--- src/rtl/flopd_pkg.sv ---
// flopd_pkg -- shared definitions for the flopd round-robin register arbiter.
//   state_t   : arbiter FSM state encoding (IDLE, GRANT, LOCKED)
//   DEF_*     : default parameter values used by the interface and modules
//   idx_w()   : width of a requester index (at least one bit)
package flopd_pkg;

   typedef enum logic [1:0] {
      IDLE   = 2'd0,
      GRANT  = 2'd1,
      LOCKED = 2'd2
   } state_t;

   localparam int DEF_N_REQ    = 4;
   localparam int DEF_WIDTH    = 4;
   localparam int DEF_MAX_HOLD = 4;

   function automatic int idx_w(input int n);
      return (n > 1) ? $clog2(n) : 1;
   endfunction

endpackage

--- src/rtl/flopd_rr_arbiter_if.sv ---
// flopd_rr_arbiter_if -- requester-side bundle of the shared-register arbiter.
//   req     : per-requester request, held until gnt is seen
//   lock    : per-requester hold request (only the owner's bit matters)
//   data    : requester i data at data[i*WIDTH +: WIDTH]
//   gnt     : one-hot registered grant
//   q       : shared register contents
//   q_owner : index of the requester that last loaded q
//   q_valid : q holds granted data since reset
// Modports: master = requesting logic, slave = arbiter.
interface flopd_rr_arbiter_if
   import flopd_pkg::*;
#(
   parameter int N_REQ = DEF_N_REQ,
   parameter int WIDTH = DEF_WIDTH
);
   localparam int OW = idx_w(N_REQ);

   logic [N_REQ-1:0]       req;
   logic [N_REQ-1:0]       lock;
   logic [N_REQ*WIDTH-1:0] data;
   logic [N_REQ-1:0]       gnt;
   logic [WIDTH-1:0]       q;
   logic [OW-1:0]          q_owner;
   logic                   q_valid;

   modport master (output req, lock, data, input gnt, q, q_owner, q_valid);
   modport slave  (input req, lock, data, output gnt, q, q_owner, q_valid);

endinterface

--- src/rtl/flopd_en.sv ---
// flopd_en -- WIDTH-bit D-register with load enable and asynchronous
// active-low clear.
//   clock : register clock
//   reset : asynchronous clear, active-low
//   en    : load enable
//   d     : data to load
//   q     : register contents
module flopd_en
   import flopd_pkg::*;
#(
   parameter int WIDTH = DEF_WIDTH
) (
   input  logic             clock,
   input  logic             reset,
   input  logic             en,
   input  logic [WIDTH-1:0] d,
   output logic [WIDTH-1:0] q
);

   always_ff @(posedge clock or negedge reset) begin
      if (!reset)  q <= '0;
      else if (en) q <= d;
   end

endmodule

--- src/rtl/flopd_rr_arbiter.sv ---
// flopd_rr_arbiter -- shares one WIDTH-bit register among N_REQ requesters.
// A round-robin FSM grants one requester at a time and loads its data into
// the shared flopd_en register; a locked owner may load up to MAX_HOLD
// consecutive times before the grant moves on.
//   clock : single clock, posedge
//   reset : asynchronous, active-low
//   bus   : requester bundle (slave side): req/lock/data in, gnt/q/q_owner/q_valid out
module flopd_rr_arbiter
   import flopd_pkg::*;
#(
   parameter int N_REQ    = DEF_N_REQ,
   parameter int WIDTH    = DEF_WIDTH,
   parameter int MAX_HOLD = DEF_MAX_HOLD
) (
   input  logic         clock,
   input  logic         reset,
   flopd_rr_arbiter_if.slave bus
);

   localparam int OW = idx_w(N_REQ);
   localparam int HW = $clog2(MAX_HOLD + 1);
   localparam logic [HW-1:0]    HOLD_LAST = HW'(MAX_HOLD);
   localparam logic [OW-1:0]    LAST_IDX  = OW'(N_REQ - 1);
   localparam logic [N_REQ-1:0] ONE_HOT0  = N_REQ'(1);
   localparam bit               CAN_LOCK  = (MAX_HOLD > 1);

   typedef logic [OW-1:0] idx_t;

   state_t           state;
   idx_t             ptr;
   idx_t             g;
   idx_t             g_next;
   idx_t             pick;
   logic             pick_ok;
   logic [HW-1:0]    hold_cnt;
   logic [HW-1:0]    hold_inc;
   logic [N_REQ-1:0] gnt_r;
   idx_t             owner_r;
   logic             valid_r;
   logic             own_req;
   logic             own_lock;
   logic             load;
   logic [WIDTH-1:0] d_sel;

   // First set request scanning upward from ptr with wrap. The loop runs from
   // the farthest offset down so the nearest one is the last to be written.
   always_comb begin
      pick    = '0;
      pick_ok = 1'b0;
      for (int i = N_REQ - 1; i >= 0; i--) begin
         if (bus.req[(int'(ptr) + i) % N_REQ]) begin
            pick    = idx_t'((int'(ptr) + i) % N_REQ);
            pick_ok = 1'b1;
         end
      end
   end

   assign own_req  = bus.req[g];
   assign own_lock = bus.lock[g];
   assign hold_inc = hold_cnt + HW'(1);
   assign g_next   = (g == LAST_IDX) ? '0 : g + idx_t'(1);
   assign d_sel    = bus.data[int'(g)*WIDTH +: WIDTH];
   // The register loads only while the owner still requests; a dropped
   // request in GRANT cancels without touching q.
   assign load     = ((state == GRANT) || (state == LOCKED)) && own_req;

   always_ff @(posedge clock or negedge reset) begin
      if (!reset) begin
         state    <= IDLE;
         gnt_r    <= '0;
         ptr      <= '0;
         g        <= '0;
         hold_cnt <= '0;
         owner_r  <= '0;
         valid_r  <= 1'b0;
      end else begin
         case (state)
            IDLE: begin
               if (pick_ok) begin
                  g        <= pick;
                  gnt_r    <= ONE_HOT0 << pick;
                  hold_cnt <= '0;
                  state    <= GRANT;
               end else begin
                  gnt_r <= '0;
               end
            end
            GRANT: begin
               if (!own_req) begin
                  gnt_r <= '0;
                  state <= IDLE;
               end else begin
                  hold_cnt <= HW'(1);
                  owner_r  <= g;
                  valid_r  <= 1'b1;
                  if (own_lock && CAN_LOCK) begin
                     state <= LOCKED;
                  end else begin
                     gnt_r <= '0;
                     ptr   <= g_next;
                     state <= IDLE;
                  end
               end
            end
            LOCKED: begin
               if (own_req) begin
                  hold_cnt <= hold_inc;
                  owner_r  <= g;
               end
               // The load that reaches MAX_HOLD is the last one of this grant.
               if (!own_req || !own_lock || (hold_inc == HOLD_LAST)) begin
                  gnt_r <= '0;
                  ptr   <= g_next;
                  state <= IDLE;
               end
            end
            default: begin
               gnt_r <= '0;
               state <= IDLE;
            end
         endcase
      end
   end

   flopd_en #(.WIDTH(WIDTH)) u_reg (
      .clock (clock),
      .reset (reset),
      .en    (load),
      .d     (d_sel),
      .q     (bus.q)
   );

   assign bus.gnt     = gnt_r;
   assign bus.q_owner = owner_r;
   assign bus.q_valid = valid_r;

endmodule
--- src/flat_wrapper.sv ---
// flat-port wrapper written by rule: the top's interface ports become plain ports
module flopd_rr_arbiter_flat import flopd_pkg::*;
#(
   parameter int N_REQ    = DEF_N_REQ,
   parameter int WIDTH    = DEF_WIDTH,
   parameter int MAX_HOLD = DEF_MAX_HOLD
)
  (clock, reset, bus_req, bus_lock, bus_data, bus_gnt, bus_q, bus_q_owner, bus_q_valid);
  flopd_rr_arbiter_if #(.N_REQ(N_REQ), .WIDTH(WIDTH)) bus_i ();
  input  logic clock;
  input  logic reset;
  input wire logic [$bits(bus_i.req)-1:0] bus_req;
  input wire logic [$bits(bus_i.lock)-1:0] bus_lock;
  input wire logic [$bits(bus_i.data)-1:0] bus_data;
  output wire logic [$bits(bus_i.gnt)-1:0] bus_gnt;
  output wire logic [$bits(bus_i.q)-1:0] bus_q;
  output wire logic [$bits(bus_i.q_owner)-1:0] bus_q_owner;
  output wire logic [$bits(bus_i.q_valid)-1:0] bus_q_valid;
  assign bus_i.req = bus_req;
  assign bus_i.lock = bus_lock;
  assign bus_i.data = bus_data;
  assign bus_gnt = bus_i.gnt;
  assign bus_q = bus_i.q;
  assign bus_q_owner = bus_i.q_owner;
  assign bus_q_valid = bus_i.q_valid;
  flopd_rr_arbiter #(.N_REQ(N_REQ), .WIDTH(WIDTH), .MAX_HOLD(MAX_HOLD)) u_core (.clock(clock), .reset(reset), .bus(bus_i));
endmodule
--- config.mk ---
export PLATFORM = asap7
export DESIGN_NAME = flopd_rr_arbiter_flat
export DESIGN_NICKNAME = d
export VERILOG_FILES = /design/src/rtl/flopd_pkg.sv /design/src/rtl/flopd_rr_arbiter_if.sv /design/src/rtl/flopd_en.sv /design/src/rtl/flopd_rr_arbiter.sv /design/src/flat_wrapper.sv
export SDC_FILE = /design/constraint.sdc
export NUM_CORES = 1
export LEC_CHECK = 0
export BUFFER_PORTS_ARGS = -buffer_cell BUFx2_ASAP7_75t_R
export CORE_AREA = 0.8 0.8 7.7 7.9
export CORNER = TC
export DETAILED_ROUTE_END_ITERATION = 6
export DIE_AREA = 0 0 8.5 8.7
export HOLD_SLACK_MARGIN = 5.0
export MAX_ROUTING_LAYER = M5
export PLACE_DENSITY = 0.67
export REMOVE_ABC_BUFFERS = 1
export SYNTH_ARGS = -nofsm -noshare
export SYNTH_HDL_FRONTEND = slang
export SYNTH_SLANG_ARGS = --single-unit
--- constraint.sdc ---
# times in ps, capacitances in fF
create_clock -name clock -period 330 [get_ports clock]
set_input_delay 49.5 -clock clock [delete_from_list [all_inputs] [get_ports clock]]
set_output_delay 49.5 -clock clock [all_outputs]
set_load 2 [all_outputs]
==> impl_metrics.ini, run 1 <==
[yosys]
ys_ff_latch = 20
synth_area_per_cell_sq_um = 0.136
synth_cells = 149
synthTopCellsByArea = DFFASRHQNx1, INVx1, OA211x2, AO21x1, NAND2x1
yosys_warnings = 1
synth-seq-area-share_pct = 37.5
syn_area_sq_um = 20.2
async_flop_share_pct = 100
yosys.area.top_type = DFFASRHQNx1
synth_cell_type_count = 34
synth_top_area_share_pct = 37.5
ys.flop_type = DFFASRHQNx1

[sta]
rsz0062_at_grt = false
fin_crit_ps = 298
tightest_slew_ps = 101
clock.fmax_ghz = 3.36
drv_slew = 0
finalSetupViolCount = 0
timing_hold_violations_final = 0
final.setup_skew_ps = 5.08
layout_setup_ws_ps = 32.5
timing.setup.tns_ps = 0
maxSlewHeadroom_pct = 68.3
post-route-period-util_pct = 90.2

[setup_path]
path_delay_family = flip-flops
cp.depth = 5
path_class = flop to flop
cpPeakStageDelay_ps = 105
path_common_cell = OR3x2
worst_path_max_delay_cell = DFFASRHQNx1
worstSetupEndpointType = flop
crit_required_ps = 374
crit_chain = INVx5 -> AOI211x1 -> OR3x2 -> OR3x2 -> OA211x2
r2r_cells = 5
crit_arrival_ps = 341
critical_path.max_fanout = 12
crit_path_start_kind = flop
critical_path_buf_inv_count = 1

[layout]
layout_common_cells = BUFx2, INVx1, DFFASRHQNx1, TIEHIx1
final_common_cell = BUFx2
fin_nets = 231
finalInstanceArea_sq_um = 24.9
n_antenna_cell = 0
area_delta_synth_final_pct = 23.4
drive_gt1_share_pct = 40.2
filler_cell_count = 265

[clock_tree]
root_buffer = BUFx2
numCtsBuffers = 3
cts_tree = built
path_clk_slew_ps = 36
clk_path_buf_depth = 2
post-cts-setup-buffer-count = 0
cts_htree_levels = 1
ctsHoldBuffers = 0
clock_latency_ps = 48
cts_resized = 0
cts_sinks = 20

[placed_design]
portBuffers = 36
post-place-ws_ps = 37.5
place_congestion = 0.578
placed_cell_area_sq_um = 24.5
dp_hpwl_microns = 306

[detailed_routing]
via_per_inst = 5.95
wl_m4_microns = 41
wl_m2_microns = 168
routedWlPerCell_microns = 1.55
antenna_left = 0
routed_wl_microns = 397
drtPass1Iterations = 2
num_vias = 1522
drc = 0
drt_iter0_markers = 38
route.m3.wl_microns = 175

[global_route]
grt_pass1_vias = 1422
grt_max_degree = 21
grt_pass1_wl_microns = 642
grt.total_usage_pct = 9.03
grt-ovfl-total = 0

[die]
initial_core_util_pct = 41.9
die_area_sq_um = 74.0
ios = 37
rows = 26
fp.dieH_microns = 8.70
die_w_microns = 8.50
coreArea_sq_um = 48.1

[power]
p_leak_uw = 0.0160
vdd_drop_max_uv = 3270
power_frac_comb_pct = 63.1
p_sw_share_pct = 42.4
clockPowerShare_pct = 8.5
power_density_mw_per_mm2 = 19900
p_int_uw = 285
p_seq_share_pct = 28.5
switchingPower_uw = 210

[flow_run]
maxCapViolCount = 0

[min_path]
hp-class = input port to async pin

[status]
status = complete, no violations
==> power by group through the flow <==
| stage | combinational (uW) | sequential [uW] | clock (uW) |
|---|---|---|---|
| after floorplan | 242 | 152 | 0 |
| after global placement | 312 | 143 | 0 |
| after detailed placement | 313 | 144 | 0 |
| after CTS | 314 | 141 | 42.8 |
| after global routing | 330 | 143 | 44.9 |
| final | 312 | 141 | 42.0 |
==> flip-flops by register name, summed over array words and instances, names as in the netlist <==
register            flops
u_core.hold_cnt         3
u_core.u_reg.q          4
u_core.ptr              2
u_core.bus.q_valid      1
u_core.g                2
u_core.state            2
u_core.bus.q_owner      2
u_core.bus.gnt          4
==> final timing paths <==
kind / startpoint / to / slack [ps]
max: u_core.g[1]$_DFFE_PN0P_ / u_core.u_reg.q[2]$_DFFE_PN0P_ / 32
min: reset / u_core.u_reg.q[3]$_DFFE_PN0P_ / 7
max reg2reg: u_core.g[1]$_DFFE_PN0P_ / u_core.u_reg.q[2]$_DFFE_PN0P_ / 32
min reg2reg: u_core.u_reg.q[3]$_DFFE_PN0P_ / u_core.u_reg.q[3]$_DFFE_PN0P_ / 55
max in group asynchronous: reset / u_core.ptr[1]$_DFFE_PN0P_ / 298
min in group clock: bus_req[3] / u_core.bus.gnt[1]$_DFFE_PN0P_ / 37
==> logic make-up (layout without fill, tap and decap cells) <==
logic type      count (synthesis)  in the layout  share of synthesized area [%]
xor+xnor                        2              2                           1.59
simple gates                   42             42                           19.4
buf+inv                        34             70                           10.7
flops                          20             20                           37.5
compound gates                 50             50                           30.5
other cells                     1             20                          0.217
==> layout make-up <==
cell class	instances	area (sq um)	share of cell area, %
repair buffers	39	2.89	11.6
flip-flops and latches	20	7.58	30.4
multi-input cells	94	10.4	41.8
well taps	52	1.52	6.09
tie cells	20	0.875	3.51
inverters	27	1.25	5.03
clock buffers	4	0.394	1.58
==> layer usage <==
metal	part of all wire, %	global-route usage (%)
M7	0	-
M6	0	-
M5	3.0	2.54
M4	10	2.04
M3	44	12.6
M2	42	17.0
==> cell usage after synthesis (all sizes together), types with 4 or more instances <==
master     instances
OR3                9
OA21               6
AO21              10
DFFASRHQN         20
NAND2             10
INV               27
OA211              9
AND2              11
OAI21              4
AND3               4
AO32               6
BUF                7
==> per-stage QoR <==
step	instances	total power, uW	hold slack (ps)	utilization (%)
2_1_floorplan	161	394	28.3	-
3_3_place_gp	252	455	56.4	50.9
3_5_place_dp	252	456	57.0	50.9
4_1_cts	256	498	6.79	51.8
5_1_grt	256	517	5.21	51.8
6_report	256	495	6.75	51.8
No activity file was read; power rests on OpenSTA's default activity.
==> inputs of run 2 (changes only) <==
CORE_AREA = 0.8 0.8 7.6 7.8   (was 0.8 0.8 7.7 7.9)
DIE_AREA = 0 0 8.4 8.6   (was 0 0 8.5 8.7)
SYNTH_HIERARCHICAL = 1   (was unset)
SYNTH_MINIMUM_KEEP_SIZE = 0   (was unset)
==> impl_metrics.ini, run 2 <==
[setup_path]
worstSetupEndpointType = flop
ff2ff_setup_slack_ps = 44
path_class = flop to flop
crit_end = u_core/u_reg/q[2]$_DFFE_PN0P_
cp.depth = 5
critical_path_buf_inv_count = 2
r2r_cells = 5
cpPeakStageDelay_ps = 88
r2r-start = u_core/g[1]$_DFFE_PN0P_
crit_chain = INVx2 -> OA211x2 -> OR3x2 -> INVx2 -> AO21x2
path_delay_family = flip-flops
crit_arrival_ps = 318
crit_required_ps = 362
path_common_cell = INVx2
crit_path_start_kind = flop
crit_path_start = u_core/g[1]$_DFFE_PN0P_
critical_path.max_fanout = 10
reg2reg_to = u_core/u_reg/q[2]$_DFFE_PN0P_
worst_path_max_delay_cell = DFFASRHQNx1

[sta]
maxSlewHeadroom_pct = 72.8
final.setup_skew_ps = 3.72
fin_crit_ps = 286
finalSetupViolCount = 0
clock.fmax_ghz = 3.49
drv_slew = 0
tightest_slew_ps = 87.2
rsz0062_at_grt = false
post-route-period-util_pct = 86.8
timing_hold_violations_final = 0
timing.setup.tns_ps = 0

[detailed_routing]
drtPass1Iterations = 4
drc = 0
wl_m2_microns = 135
routedWlPerCell_microns = 1.53
via_per_inst = 5.93
num_vias = 1517
antenna_left = 0
wl_m4_microns = 29
routed_wl_microns = 391
route.m3.wl_microns = 203
drt_iter0_markers = 38

[die]
initial_core_util_pct = 42.8
coreArea_sq_um = 45.6
ios = 37
die_area_sq_um = 72.2
rows = 25
die_w_microns = 8.40
fp.dieH_microns = 8.60

[placed_design]
place_inst = 252
portBuffers = 36
dp_hpwl_microns = 319
place_congestion = 0.583

[global_route]
grt_pass1_vias = 1543
grt_max_degree = 21
grt-ovfl-total = 0
grt_pass1_wl_microns = 645
grt.total_usage_pct = 9.07

[clock_tree]
cts_tree = built
post-cts-setup-buffer-count = 0
ctsHoldBuffers = 0
cts_htree_levels = 1
numCtsBuffers = 3
clk_path_buf_depth = 2
path_clk_slew_ps = 35
cts_resized = 0
clock_latency_ps = 47
root_buffer = BUFx2
cts_sinks = 20

[yosys]
synth_cell_type_count = 30
synth_area_per_cell_sq_um = 0.128
synth_cells = 152
synth-xor-area-share_pct = 1.64
ys.flop_type = DFFASRHQNx1
yosys-top-cells-count = INVx1, DFFASRHQNx1, AO21x1, AND2x2, OA21x2
synth_comb_area_leader = compound AO/OA/AOI/OAI gates
synthTopCellsByArea = DFFASRHQNx1, AO21x1, INVx1, AND2x2, OA21x2
synth_top_area_share_pct = 38.8
yosys_warnings = 34
async_flop_share_pct = 100
ys_ff_latch = 20
synth_most_common_cell = INVx1
synth-simple-area-share_pct = 21.0
synthAdderAreaFrac_pct = 0
synth-seq-area-share_pct = 38.8
syn_area_sq_um = 19.5
yosys.area.top_type = DFFASRHQNx1
synth_compound_area_share_pct = 28.5

[power]
p_leak_uw = 0.0156
vdd_drop_max_uv = 4380
power_density_mw_per_mm2 = 20700

[flow_run]
maxCapViolCount = 0

[layout]
drive_gt1_share_pct = 41.3
fin_cells = 256
area_delta_synth_final_pct = 24.6
layout_common_cells = BUFx2, INVx1, DFFASRHQNx1, TIEHIx1, AO21x1
final_common_cell = BUFx2
filler_cell_count = 272
n_antenna_cell = 0
fin_nets = 233
multiInputGateArea_sq_um = 9.99
seq_area_sq_um = 7.58

[status]
status = complete, no violations

[min_path]
hp-class = input port to async pin
run 2: cell count changes in the layout (fill, tap and decap cells not counted), moves of 3 or more:
cell,change
NOR2x1,+3
OA21x2,+3
OR2x2,+6
AO21x1,+7
OAI22x1,+3
OR3x1,-5
AO21x2,+4
AND2x2,+3
BUFx3,-3
AOI211x1,-3
OA211x2,-5
run 2: kinds of logic after synthesis:
logic type,count (synthesis)
buffers and inverters,33
xor gates and xnor gates,2
other,2
AOI/OAI and AO/OA,51
DFF,20
and+or+nand+nor,44
run 2: final cells by class:
type	count	share of cell area, %
Tie cell	20	3.59
Multi-Input combinational cell	97	41.0
Tap cell	50	5.99
Clock buffer	4	1.62
Timing Repair Buffer	37	11.4
Inverter	28	5.21
Sequential cell	20	31.2
run 2: how the worst min path moves through the flow:
stage / start / to
detailed placement: u_core/bus.gnt[1]$_DFFE_PN0P_ / u_core/bus.gnt[1]$_DFFE_PN0P_
finish: reset / u_core/hold_cnt[1]$_DFFE_PN0P_
global route: reset / u_core/hold_cnt[0]$_DFFE_PN0P_
global placement: u_core/bus.gnt[1]$_DFFE_PN0P_ / u_core/bus.gnt[1]$_DFFE_PN0P_
floorplan: reset / u_core/bus.gnt[0]$_DFFE_PN0P_
CTS: reset / u_core/hold_cnt[1]$_DFFE_PN0P_
run 2: worst register-to-register path, delay by kind of cell, from the launching register on:
family          cells  stage delay, ps
buf+inv             2              53
compound gates      2              84
flops               1              88
simple gates        1              46
run 2: report_power, final:
group	switching (uW)	total [uW]	leakage, uW	internal (uW)
registers	32.7	145	0.00335	112
clock network	22.3	41.9	0.000443	19.6
logic	158	316	0.0118	158
total	213	503	0.0156	290
run 2: per-stage QoR:
stage / power (uW) / util (%) / instance area, sq um / setup slack (ps) / hold slack (ps)
after detailed placement: 463 / 52.5 / 23.9 / 44.5 / 57.8
final: 503 / 53.4 / 24.3 / 43.6 / 6.67
after global routing: 525 / 53.4 / 24.3 / 30.8 / 6.79
after floorplan: 405 / - / 19.7 / 41.5 / 28.3
after CTS: 505 / 53.4 / 24.3 / 42.6 / 6.06
after global placement: 458 / 52.5 / 23.9 / 51.2 / 57.5
run 2: routing by layer:
layer  up-vias  share of wire (%)  GRT usage [%]
M4          31                7.4           2.19
M2         804                 35           13.4
M7           -                  0              -
M6           0                  0              -
M3          90                 52           15.4
M1         592                  -              -
M5           0                5.6           2.67
==> inputs of run 3 (changes only) <==
CTS_BUF_LIST = BUFx4_ASAP7_75t_R   (was unset)
GPL_TIMING_DRIVEN = 0   (was unset)
==> impl_metrics.ini, run 3 (synthesis results as in run 2) <==
[global_route]
grt.total_usage_pct = 9.17
gr-usage-m2_pct = 14.9
gr-max-usage-layer = M2
grt-ovfl-total = 0
grtUsagem4_pct = 2.13
grt_max_degree = 21
grt_pass1_vias = 1496
grt_pass1_wl_microns = 653
globalRoutem3Util_pct = 14.3

[setup_path]
crit_required_ps = 378
ff2ff_setup_slack_ps = 17
path_class = flop to flop
r2r_cells = 6
r2r-start = u_core/g[0]$_DFFE_PN0P_
worstSetupEndpointType = flop
crit_path_start_kind = flop
crit_arrival_ps = 361
critical_path.max_fanout = 20
reg2reg_to = u_core/u_reg/q[2]$_DFFE_PN0P_

[sta]
post-route-period-util_pct = 94.8
timing_hold_violations_final = 0
final.setup_skew_ps = 3.14
timing.setup.tns_ps = 0
tightest_slew_ps = 146
hold_slack_ps = 4.87
maxSlewHeadroom_pct = 54.3
fin_crit_ps = 313
finalSetupViolCount = 0
clock.fmax_ghz = 3.20
rsz0062_at_grt = false
drv_slew = 0

[layout]
area_delta_synth_final_pct = 23.8
filler_cell_count = 252
finalInstanceArea_sq_um = 24.2
drive_gt1_share_pct = 41.0
n_antenna_cell = 0
fin_nets = 232
layout_common_cells = BUFx2, INVx1, DFFASRHQNx1, TIEHIx1, AO21x1
final_common_cell = BUFx2

[placed_design]
portBuffers = 36
dp_hpwl_microns = 315
placed_cell_area_sq_um = 23.8
place_congestion = 0.570

[clock_tree]
ctsHoldBuffers = 0
clk_path_buf_depth = 2
cts_htree_levels = 1
cts_resized = 0
cts_tree = built
numCtsBuffers = 3
clock_latency_ps = 53
root_buffer = BUFx4
path_clk_slew_ps = 25
post-cts-setup-buffer-count = 0
cts_sinks = 20

[die]
rows = 25
die_area_sq_um = 72.2
initial_core_util_pct = 42.8
die_w_microns = 8.40
fp.dieH_microns = 8.60
coreArea_sq_um = 45.6
ios = 37

[detailed_routing]
via_per_inst = 5.89
drt_iter0_markers = 15
wl_m4_microns = 23
drtPass1Iterations = 2
antenna_left = 0
route.m3.wl_microns = 196
drc = 0
routed_wl_microns = 382
routedWlPerCell_microns = 1.50
num_vias = 1501
wl_m2_microns = 139

[power]
p_leak_uw = 0.0154
power_density_mw_per_mm2 = 20600
vdd_drop_max_uv = 4690

[status]
status = complete, no violations

[min_path]
hp-class = input port to async pin

[flow_run]
maxCapViolCount = 0
-- run 3: per-layer routing --
| layer | up-vias | share of wire (%) |
|---|---|---|
| M1 | 590 | - |
| M7 | - | 0 |
| M3 | 82 | 51 |
| M2 | 794 | 36 |
| M5 | 0 | 6.3 |
| M6 | 0 | 0 |
| M4 | 35 | 6.0 |
-- run 3: how the worst max path moves through the flow --
stage	start	to	slack (ps)	cells after the start
finish	u_core/g[0]$_DFFE_PN0P_	u_core/u_reg/q[2]$_DFFE_PN0P_	17	6
global placement	u_core/g[0]$_DFFE_PN0P_	u_core/u_reg/q[3]$_DFFE_PN0P_	22	6
CTS	u_core/g[0]$_DFFE_PN0P_	u_core/u_reg/q[2]$_DFFE_PN0P_	16	6
global route	u_core/g[0]$_DFFE_PN0P_	u_core/u_reg/q[2]$_DFFE_PN0P_	1	6
floorplan	u_core/g[0]$_DFFE_PN0P_	u_core/u_reg/q[0]$_DFFE_PN0P_	41	6
detailed placement	u_core/g[0]$_DFFE_PN0P_	u_core/u_reg/q[2]$_DFFE_PN0P_	20	6
-- run 3: cell type report --
cell class	count	area, sq um	area share [%]
clock buffer	3	0.306	1.27
clock inverter	1	0.0729	0.302
tie	20	0.875	3.62
timing repair buffer	36	2.62	10.9
sequential	20	7.58	31.4
multi-input combinational	97	9.99	41.3
tap	50	1.46	6.03
inverter	28	1.27	5.25
-- run 3: stage by stage --
stage               power (uW)  setup WS, ps  utilization [%]  std cells
floorplan                  405          41.5                -        165
global route               520          1.29             53.1        255
global placement           453          21.7             52.2        251
finish                     497          17.1             53.1        255
detailed placement         458          20.4             52.2        251
CTS                        499          16.2             53.1        255
-- run 3: worst max-delay path, cell delays in order (launching register included) --
cell and delay (ps):
DFFASRHQNx1 122, NAND2x1 16, OA211x2 50, OR3x2 47, INVx2 27, NOR2x1 15
AO21x2 26
-- run 3: power breakdown --
group	internal [uW]	switching [uW]	leakage, uW	total, uW
registers	113	37.8	0.00335	150
logic	155	150	0.0116	305
clock network	17.8	23.9	0.000435	41.7
total	285	212	0.0154	497
